$ cat src/rtl/uart_rx_os16.sv
// uart_rx_os16 -- 16x-oversampled UART receiver (8N1 by default, LSB first).
//
// Bit timing comes from baud_tick, a one-cycle enable pulse issued OS_RATE
// times per bit period by the baud divider. The whole block runs on pll_clk.
// The FSM waits for a falling edge on the synchronized line, re-checks it in
// the middle of the start bit, then samples every data bit (and the stop
// bit) at mid-bit.
//
// Optional feature: define UART_RX_PARITY_EN to add an even-parity bit
// between the payload and the stop bit, along with the parity_err output.
//
// Ports:
//   pll_clk    in   system clock
//   n_rst      in   asynchronous active-low reset
//   baud_tick  in   oversample enable, OS_RATE pulses per bit
//   rx         in   asynchronous serial line, idle high
//   data_out   out  last received payload; holds until the next frame ends
//   data_valid out  1-cycle pulse: frame good, data_out valid
//   frame_err  out  1-cycle pulse: stop bit sampled low
//   parity_err out  (UART_RX_PARITY_EN only) 1-cycle pulse alongside
//                   data_valid/frame_err when even parity fails
//   busy       out  FSM not in IDLE
module uart_rx_os16 #(
  parameter int DATA_BITS = 8,
  parameter int OS_RATE   = 16
) (
  input  logic                 pll_clk,
  input  logic                 n_rst,
  input  logic                 baud_tick,
  input  logic                 rx,
  output logic [DATA_BITS-1:0] data_out,
  output logic                 data_valid,
  output logic                 frame_err,
`ifdef UART_RX_PARITY_EN
  output logic                 parity_err,
`endif
  output logic                 busy
);

  localparam int TW = $clog2(OS_RATE);
  localparam int BW = $clog2(DATA_BITS + 1);
  localparam logic [TW-1:0] HALF_M1  = TW'(OS_RATE / 2 - 1);
  localparam logic [TW-1:0] FULL_M1  = TW'(OS_RATE - 1);
  localparam logic [BW-1:0] LAST_BIT = BW'(DATA_BITS - 1);

  typedef enum logic [2:0] {
    S_IDLE, S_START, S_DATA, S_PARITY, S_STOP, S_BREAK
  } state_t;

  state_t               state;
  logic                 rx_m, rx_s;
  logic [TW-1:0]        tick_cnt;
  logic [BW-1:0]        bit_cnt;
  logic [DATA_BITS-1:0] shreg;
`ifdef UART_RX_PARITY_EN
  logic                 par_bit;
`endif

  assign busy = (state != S_IDLE);

  always_ff @(posedge pll_clk or negedge n_rst) begin
    if (!n_rst) begin
      rx_m       <= 1'b1;
      rx_s       <= 1'b1;
      state      <= S_IDLE;
      tick_cnt   <= '0;
      bit_cnt    <= '0;
      shreg      <= '0;
      data_out   <= '0;
      data_valid <= 1'b0;
      frame_err  <= 1'b0;
`ifdef UART_RX_PARITY_EN
      par_bit    <= 1'b0;
      parity_err <= 1'b0;
`endif
    end else begin
      rx_m       <= rx;
      rx_s       <= rx_m;
      data_valid <= 1'b0;
      frame_err  <= 1'b0;
`ifdef UART_RX_PARITY_EN
      parity_err <= 1'b0;
`endif
      case (state)
        // Edge detection is not tick-gated so the start-bit phase error is
        // bounded by the tick period, not by an extra tick of wait.
        S_IDLE: begin
          if (!rx_s) begin
            state    <= S_START;
            tick_cnt <= '0;
          end
        end
        S_START: begin
          if (baud_tick) begin
            if (tick_cnt == HALF_M1) begin
              tick_cnt <= '0;
              bit_cnt  <= '0;
              // A line that is high again at mid-start was a glitch.
              state    <= rx_s ? S_IDLE : S_DATA;
            end else begin
              tick_cnt <= tick_cnt + 1'b1;
            end
          end
        end
        S_DATA: begin
          if (baud_tick) begin
            if (tick_cnt == FULL_M1) begin
              tick_cnt <= '0;
              shreg    <= {rx_s, shreg[DATA_BITS-1:1]};
              bit_cnt  <= bit_cnt + 1'b1;
              if (bit_cnt == LAST_BIT) begin
`ifdef UART_RX_PARITY_EN
                state <= S_PARITY;
`else
                state <= S_STOP;
`endif
              end
            end else begin
              tick_cnt <= tick_cnt + 1'b1;
            end
          end
        end
`ifdef UART_RX_PARITY_EN
        S_PARITY: begin
          if (baud_tick) begin
            if (tick_cnt == FULL_M1) begin
              tick_cnt <= '0;
              par_bit  <= rx_s;
              state    <= S_STOP;
            end else begin
              tick_cnt <= tick_cnt + 1'b1;
            end
          end
        end
`endif
        S_STOP: begin
          if (baud_tick) begin
            if (tick_cnt == FULL_M1) begin
              tick_cnt <= '0;
              data_out <= shreg;
`ifdef UART_RX_PARITY_EN
              parity_err <= ^{shreg, par_bit};
`endif
              // Leave mid-stop-bit so a following start edge is not missed.
              if (rx_s) begin
                data_valid <= 1'b1;
                state      <= S_IDLE;
              end else begin
                frame_err <= 1'b1;
                state     <= S_BREAK;
              end
            end else begin
              tick_cnt <= tick_cnt + 1'b1;
            end
          end
        end
        // Held-low line: wait for idle so it is not decoded as more frames.
        S_BREAK: begin
          if (rx_s) state <= S_IDLE;
        end
        default: state <= S_IDLE;
      endcase
    end
  end

endmodule

$ cat config.mk
export PLATFORM = asap7
export DESIGN_NAME = uart_rx_os16
export DESIGN_NICKNAME = d
export VERILOG_FILES = /design/src/rtl/uart_rx_os16.sv
export SDC_FILE = /design/constraint.sdc
export NUM_CORES = 1
export LEC_CHECK = 0
export ABC_AREA = 1
export BUFFER_PORTS_ARGS = -buffer_cell BUFx2_ASAP7_75t_R
export CAP_MARGIN = 20
export CORE_AREA = 1 1 10.4 9.7
export CORNER = WC
export CTS_CLUSTER_SIZE = 12
export DETAILED_ROUTE_END_ITERATION = 8
export DIE_AREA = 0 0 11.4 10.7
export PLACE_DENSITY = 0.55
export SLEW_MARGIN = 5
export SYNTH_ARGS = -nofsm -noshare
export SYNTH_HDL_FRONTEND = slang
export SYNTH_SLANG_ARGS = --single-unit
$ cat constraint.sdc
# times in ps, capacitances in fF
create_clock -name pll_clk -period 570 [get_ports pll_clk]
set_input_delay 114 -clock pll_clk [delete_from_list [all_inputs] [get_ports pll_clk]]
set_output_delay 114 -clock pll_clk [all_outputs]
set_load 0.5 [all_outputs]
==> run metrics, run 1 <==
initial DRC count 31; CP Capture Type output port; TNS Setup 0 ps; flop2flop setup slack about 120 ps; core area 78.2 µm²; top-level I/O count 15; final worst path period share 82.9%; final setup vio count 0; PostCTS Resize Cnt 0; Post-Syn Area 27.1 µm²; Worst Path Class, Setup flop to output port; clk buf depth 2; Power per Cell Area 5400 nW/µm²; ANT cells 0; later-pin clock latency in the skew report 76 ps; peak supply drop 1.52 mV; crit-path max cell delay 152 ps; total clock sinks 31; Non-Filler Cell Area, Final 31.2 µm²; fmax 2120 MHz; share of the synthesized area in the top cell type 43.4%; gp weighted congestion around 0.54; Req. time, crit path 456 ps; gr usage total under 10%; M3 Use GR 8.29%; Die H 10.7 µm; fill count between 300 and 400; clock skew 6.52 ps; WP data arrival 358 ps; # port buffers 14; leading area contributor after synthesis DFFASRHQNx1; cell area after placement 30.4 µm²; Slew @ Worst Pin 215 ps; post-synthesis cell count 186; Most Crowded Layer GR M2; Slew Viols, Final 0; Hold Crit Depth 1; worst hold-check path type input pin to flop; hold path start rx; Hold Path End rx_m; sequential cell area fraction in the yosys report 43.4%; Startpoint Class flop; RSZ-0062 raised after global routing false; outcome finished clean; Vias/cell 5.63; setup bufs post-CTS 0; Worst-path clk slew 50 ps; MaxCap Viol Count 0; hold-fix buffers at CTS 0; Reg2Reg Depth 4; Tmin final 472 ps; htree depth 2; CP Cell Sequence AND2x4 -> NAND2x2 -> BUFx2; M2 Resource Use GR 11.1%; Yosys cell types 28; top cells by count, synth 31 x DFFASRHQNx1, 26 x OAI21x1, 23 x INVx1, 20 x NOR2x1, 17 x NAND2x1; cell count after placement 286; Pleak a little over 300 nW; global-route wire length before repair 702 µm; Die W ~11 µm; Non-Filler Instances roughly 290; Initial Util between 30 and 40%; TritonCTS clock tree done; top-count cell post-synth DFFASRHQNx1; syn avg cell area 0.146 µm²; Synth Register Bits 31; largest net degree at the start of global routing 32; post-detail-place hpwl slightly above 300 µm; CTS buffer count 5; wire per inst 1.42 µm; post-synthesis async set-or-reset flop share 100%; Post-route DRC 0; Slew headroom 32.7%; R2R Path Start state[2]; M4 GRT Util around 1.4%; DR vias between 1,500 and 2,000; Syn. warnings 1; Final Hold Violating Endpoints 0; Area Overhead vs Synth 15.1%; Crit-path slowest cell DFFASRHQNx1; vias in the first global route between 1,000 and 1,500; Post-DRT Antenna Nets 0; final WL 418 µm; GRT overflow 0; layout cell share with drive strength beyond 1 22.8%; NumNets Final 235; CP startpoint state[0]; Die ar. ~120 µm²; peak fanout along the critical path 7; DRT Pass-1 Iters 2; CTS root buf BUFx2; RR Endpoint shreg[6]; top post-synthesis cells by area DFFASRHQNx1 43%, OAI21x1 11%, NOR2x1 6.5%; row cnt 31; Main synth FF type DFFASRHQNx1
[stage by stage]
stage / utilization (%) / hold slack, ps / setup WS [ps] / power (mW)
after floorplan: - / 67.2 / 171 / 0.126
after global placement: 38.9 / 67.8 / 135 / 0.133
after detailed placement: 38.9 / 68.4 / 131 / 0.133
final: 39.9 / 29.7 / 97.8 / 0.168
after CTS: 39.9 / 26.8 / 92.3 / 0.169
after global routing: 39.9 / 21.6 / 80.4 / 0.175
[placed cells by master, fill, tap and decap left out, drive strengths merged, types with 3 or more instances in the layout]
cell type and count:
DFFASRHQN 31, TIEHI 31, INV 27, OAI21 26, NOR2 24, AO21 24
NAND2 22, BUF 21, NAND3 5, AOI21 5, AND2 5, OR3 3
NOR3 3
[worst max path at each step]
stage,end,depth (start not counted),slack [ps]
after global routing,busy,3,80
final,busy,3,98
after detailed placement,shreg[6],4,131
after floorplan,data_out[0],7,171
after global placement,shreg[6],4,135
after CTS,busy,3,92
[logic make-up (layout without fill, tap and decap cells)]
logic type	after synthesis	in the layout	synth area share (%)
DFF	31	31	43.4
and+or+nand+nor	63	63	25.3
other	1	31	0.161
xor gates and xnor gates	2	2	1.18
AOI/OAI and AO/OA	57	57	22.3
buffers and inverters	32	48	7.69
[critical path: cells and delay by family, from the launching register on]
kind	cells	cell delay (ps)
buf+inv	1	41
flops	1	152
simple gates	2	89
[state kept, by name (all words and copies together), names as in the netlist]
name / cells
data_out: 8
shreg: 8
bit_cnt: 4
tick_cnt: 4
state: 3
data_valid: 1
frame_err: 1
rx_m: 1
rx_s: 1
[layer usage]
layer  wire length [µm]  vias up
M1                    -      652
M2                  196      938
M3                  191       52
M4                   20       14
M5                   10        0
M6                    0        0
M7                    0        -
[where the power goes]
group	switching, mW	internal [mW]
Combinational	0.0488	0.0287
Sequential	0.0106	0.0431
Clock	0.0190	0.0180
Total	0.0784	0.0897
[cell type report]
| class | instances | area, µm² | area share, % |
|---|---|---|---|
| Multi-Input combinational cell | 122 | 13.2 | 42.4 |
| Sequential cell | 31 | 11.8 | 37.7 |
| Tap cell | 62 | 1.81 | 5.79 |
| Tie cell | 31 | 1.36 | 4.35 |
| Inverter | 26 | 1.22 | 3.93 |
| Timing Repair Buffer | 14 | 1.02 | 3.27 |
| Clock buffer | 7 | 0.744 | 2.38 |
| Clock inverter | 1 | 0.0729 | 0.234 |
Power figures use the tool's default switching activity.
==> run 2: changes to the inputs <==
Settings changed: PLACE_DENSITY 0.55 to 0.57.
Clock period 570 ps to 390 ps, I/O delays scaled along.
==> run 2 against run 1 <==
Sequential share of layout area down 3.0 points. Clock power up 41%. Critical path type is now flop to flop. Largest power group unchanged. Cell count up 9.9%.
==> run metrics, run 2 (synthesis gave the netlist of run 1 again) <==
outcome finished clean; final worst path period share 98.1%; fmax 2610 MHz; Final Hold Violating Endpoints 0 (unchanged); slack of the critical path 7.48 ps (-90.3 ps); CTS root buf BUFx2; wire per inst 1.34 µm (-5.5%); Largest regs data_out (8), shreg (8); TNS Setup 0 ps (unchanged); NumNets Final 264 (+12%); ANT cells 0 (unchanged); WP data arrival 429 ps (+71 ps); Reg2Reg Depth 8 (+4); worst hold-check path type input pin to asynchronous set/reset pin; Pleak 362 nW (+17%); Slew Viols, Final 0 (unchanged); clk buf depth 2 (unchanged); Power per Cell Area 7980 nW/µm² (+48%); Req. time, crit path 436 ps (-20 ps); # port buffers 14 (unchanged); final WL 434 µm (+3.8%); Area Overhead vs Synth 25.0%; TritonCTS clock tree done; Initial Util 34.7% (unchanged); top-level I/O count 15 (unchanged); Post-route DRC 0 (unchanged); RSZ-0062 raised after global routing true; gr usage total 4.65% (+0.15 points); Tmin final 383 ps; Non-Filler Instances 323 (+9.9%); Worst-path clk slew 50 ps (about the same); RR Endpoint tick_cnt[0]; GRT overflow 0 (unchanged); hold_ws 14.2 ps (-15.6 ps); CP Capture Type flop; initial DRC count 21 (-32%); gp weighted congestion 0.504 (-6.2%); Worst Path Class, Setup flop to flop; vias in the first global route 1,592 (+8.1%); htree depth 2 (unchanged); Slew headroom 52.8% (+20 points); layout cell share with drive strength beyond 1 32.2% (+9.3 points); Die ar. 122 µm² (unchanged); later-pin clock latency in the skew report 76 ps (about the same); clock skew 8.03 ps (+1.52 ps); flop2flop setup slack 7 ps (-116 ps); cell count after placement 304 (+6.3%); R2R Path Start state[0]; Die H 10.7 µm (unchanged); Vias/cell 5.36 (-4.8%); largest net degree at the start of global routing 23 (-28%); DR vias 1,732 (+4.6%); core area 78.2 µm² (unchanged); global-route wire length before repair 725 µm (+3.3%); Post-Place Setup Slack 13.9 ps (-118 ps); post-detail-place hpwl 345 µm (+11%); DRT Pass-1 Iters 2 (unchanged); total clock sinks 31 (unchanged); peak fanout along the critical path 4 (-3); final setup vio count 0 (unchanged); peak supply drop 2.32 mV (+52%); MaxCap Viol Count 0 (unchanged); CTS buffer count 5 (unchanged); final core occ 43.3% (+3.4 points); most common cell after layout, fill and taps aside BUFx2; Die W 11.4 µm (unchanged); row cnt 31 (unchanged); Post-DRT Antenna Nets 0 (unchanged); Slew @ Worst Pin 151 ps (-64.5 ps); Startpoint Class flop; most frequent cells in the layout 38 x BUFx2, 31 x DFFASRHQNx1, 31 x TIEHIx1
==> run 2: layout make-up <==
type	instances	area [µm²]
fillers	422	44.3
multi-input cells	122	13.3
flip-flops and latches	31	11.8
repair buffers	43	3.57
well taps	62	1.81
tie cells	31	1.36
inverters	26	1.22
clock buffers	7	0.744
clock inverters	1	0.0729
==> run 2: routing by layer <==
layer / track usage [%] / wire, µm / share of wire, % / vias to the layer above
M7: 0 / 0 / 0 / -
M3: 8.88 / 208 / 48 / 50
M4: 1.71 / 23 / 5.3 / 9
M5: 0.941 / 4 / 0.92 / 0
M1: - / - / - / 710
M6: 0 / 0 / 0 / 0
M2: 11.1 / 197 / 45 / 963
==> run 2: worst max-delay path by stage <==
stage                           start          end  slack, ps  cells past startpoint
after global placement    tick_cnt[3]     state[1]         15                      7
after CTS                    state[0]  tick_cnt[0]         -1                      8
final                        state[0]  tick_cnt[0]          7                      8
after floorplan           tick_cnt[0]  data_out[0]         -8                      7
after detailed placement  tick_cnt[3]     state[0]         14                      7
after global routing         state[0]  tick_cnt[0]         -6                      8
==> run 2: per-stage QoR <==
step	cell area [µm²]	total power [mW]
floorplan	28.4	0.184
global placement	31.9	0.207
detailed placement	31.9	0.208
CTS	33.1	0.264
global route	33.9	0.281
finish	33.9	0.270
==> run 2: report_power, final <==
| group | leakage (nW) | internal (mW) | total (mW) | switching [mW] |
|---|---|---|---|---|
| sequential | 68.1 | 0.0629 | 0.0698 | 0.00683 |
| combinational | 281 | 0.0619 | 0.149 | 0.0864 |
| clock | 13.3 | 0.0262 | 0.0519 | 0.0257 |
| total | 362 | 0.151 | 0.270 | 0.119 |
==> run 2: timing repair <==
item,in CTS,in global routing
pin swaps,1,13
gates resized for setup,0,6
hold buffers,1,0
setup buffers,3,7
cloned,0,0
setup endpoints to repair,1,25
hold endpoints to repair,1,0
==> run 2: critical path, cell delays in order (launching register included) <==
cell         delay [ps]
DFFASRHQNx1         107
BUFx6f               40
BUFx6f               29
NAND2x2              23
NOR2x1               28
NAND2x1              28
OAI21x1              22
AO21x2               53
OAI21x1              22
==> run 3: changes to the inputs <==
Settings changed: SETUP_SLACK_MARGIN set to 30.0.
==> run 3 against run 2 <==
Register-to-register slack barely moved. Critical endpoint is now busy. Die area unchanged. The flow now finishes with violations (negative setup slack). Critical path type is now flop to output port. Largest cell class unchanged. Via count grew 7.2%. Clock power is 1% higher. Clock skew rose by 1.5 ps. First-iteration DRC count fell by 24%. Total power increased by 7.4%. Non-clock buffer count grew 14. Wire length rose by 13%.
==> run metrics, run 3 (synthesis gave the netlist of run 1 again) <==
Seq pwr share 24.1% (-1.7 points); gp weighted congestion 0.513 (+1.8%); RR Endpoint state[1]; global-route wire length before repair 790 µm (+9.0%); slack of the critical path -0.719 ps (-8.19 ps); wire per inst 1.45 µm (+8.0%); Pleak 442 nW (+22%); Die ar. 122 µm² (unchanged); largest net degree at the start of global routing 20 (-13%); Slew @ Worst Pin 138 ps (-13.1 ps); Die W 11.4 µm (unchanged); crit-path max cell delay 101 ps (-7 ps); clock power share 18.1% (-1.1 points); RSZ-0062 raised after global routing true; CTS buffer count 5 (unchanged); final WL 489 µm (+13%); most frequent cells in the layout 38 x BUFx2, 31 x DFFASRHQNx1, 31 x TIEHIx1; DRT Pass-1 Iters 2 (unchanged); CP Capture Type output port; Slew headroom 56.9% (+4.1 points); NumNets Final 278 (+5.3%); Post-DRT Antenna Nets 0 (unchanged); fill count 408 (-3.3%); MaxCap Viol Count 0 (unchanged); top-level I/O count 15 (unchanged); Net Sw Frac 43.6% (-0.45 points); Tmin final 391 ps (+8.19 ps); Crit-path slowest cell DFFASRHQNx1; worst hold-check path type input pin to asynchronous set/reset pin; CTS root buf BUFx2; core area 78.2 µm² (unchanged); Post-Place Setup Slack -6.78 ps (-20.7 ps); peak fanout along the critical path 2 (-2); Slew Viols, Final 0 (unchanged); vias in the first global route 1,667 (+4.7%); layout cell share with drive strength beyond 1 40.4% (+8.2 points); Req. time, crit path 312 ps (-124 ps); post-detail-place hpwl 339 µm (-1.6%); gr usage total 5.02% (+0.36 points); Final Hold Violating Endpoints 0 (unchanged); peak supply drop 2.41 mV (+3.9%); Initial Util 34.7% (unchanged); CP Cell Sequence BUFx3 -> AND2x4 -> NAND2x2 -> BUFx6f -> BUFx6f; Non-Filler Instances 337 (+4.3%); row cnt 31 (unchanged); htree depth 2 (unchanged); final setup vio count 1 (+1); Power per Cell Area 7930 nW/µm² (-0.65%); Reg2Reg Depth 9 (+1); Worst-path clk slew 49 ps (-2 ps); clock skew 9.51 ps (+1.47 ps); Logic pwr share 57.8% (+2.8 points); # port buffers 14 (unchanged); initial DRC count 16 (-24%); GRT overflow 0 (unchanged); P_int 0.163 mW (+8.3%); cell mode on critical path BUFx6f; cell count after placement 302 (-0.66%); fmax 2560 MHz (-2.1%); Post-route DRC 0 (unchanged); ANT cells 0 (unchanged); Startpoint Class flop; R2R Path Start state[0]; DR vias 1,856 (+7.2%); switching pwr 0.127 mW (+6.3%); total clock sinks 31 (unchanged); Largest regs data_out (8), shreg (8); Vias/cell 5.51 (+2.7%); later-pin clock latency in the skew report 78 ps (+2 ps); most common cell after layout, fill and taps aside BUFx2; TritonCTS clock tree done; outcome complete, but fails checks; Area Overhead vs Synth 35.1%; Die H 10.7 µm (unchanged); Worst Path Class, Setup flop to output port; clk buf depth 2 (unchanged); flop2flop setup slack 6 ps (about the same); failing checks negative setup slack; final worst path period share 100% (+2.1 points); WP data arrival 313 ps (-116 ps)
==> run 3: changes by cell type in the layout (fill, tap and decap cells not counted), moves of 2 or more <==
cell     previous run  this run
NOR2x1             19        14
NAND3x2             0         2
BUFx3               5        10
BUFx12f             0         2
BUFx6f              5        11
INVx2               1         3
NAND3x1             5         3
NOR2x2              5        10
INVx1              23        19
INVx3               2         4
==> run 3: area by class of cell <==
type | instances | area (µm²) | share of cell area [%]
Clock buffer | 7 | 0.744 | 2.03
Clock inverter | 1 | 0.0729 | 0.199
Inverter | 26 | 1.34 | 3.66
Multi-Input combinational cell | 122 | 14.0 | 38.3
Sequential cell | 31 | 11.8 | 32.1
Tap cell | 62 | 1.81 | 4.94
Tie cell | 31 | 1.36 | 3.70
Timing Repair Buffer | 57 | 5.53 | 15.1
==> run 3: power groups by stage <==
stage / sequential [mW] / clock (mW) / combinational, mW
finish: 0.0700 / 0.0525 / 0.168
CTS: 0.0699 / 0.0533 / 0.158
global placement: 0.0742 / 0 / 0.134
floorplan: 0.0730 / 0 / 0.116
global route: 0.0704 / 0.0558 / 0.177
detailed placement: 0.0742 / 0 / 0.134
==> run 3: what timing repair did <==
item,in CTS,in global routing
pin swaps,11,12
cloned,0,3
setup buffers,13,10
hold buffers,1,0
hold endpoints to repair,1,0
resized for setup,15,31
endpoints found under the setup margin,26,27
==> run 3: through the flow <==
stage               util, %  setup TNS, ps  hold WS (ps)  total power, mW  cell area (µm²)
floorplan                 -          -66.0          35.2            0.189             28.7
global placement       40.8          -11.5          67.5            0.208             31.9
detailed placement     40.8          -21.1          68.1            0.208             31.9
CTS                    44.1          -1.75          12.4            0.282             34.5
global route           46.8          -26.1          9.74            0.303             36.6
finish                 46.8         -0.719          9.39            0.290             36.6
==> run 3: how the worst max path moves through the flow <==
| stage | from | cells past startpoint | to |
|---|---|---|---|
| after CTS | state[0] | 5 | busy |
| after global routing | state[0] | 5 | busy |
| after detailed placement | state[0] | 6 | bit_cnt[0] |
| after floorplan | tick_cnt[0] | 7 | data_out[0] |
| after global placement | state[1] | 6 | bit_cnt[0] |
| final | state[0] | 5 | busy |
==> run 3: critical path: cells and delay by family, from the launching register on <==
| kind | cells | cell delay, ps |
|---|---|---|
| DFF | 1 | 101 |
| and+or+nand+nor | 2 | 49 |
| buffers and inverters | 3 | 86 |
==> run 3: per-layer routing <==
metal  routed length [µm]  vias up  GRT usage, %
M1                      -      736             -
M2                    212     1039          11.9
M3                    232       68          9.68
M4                     34       13          1.74
M5                     10        0          1.08
M6                      0        0             0
M7                      0        -             0
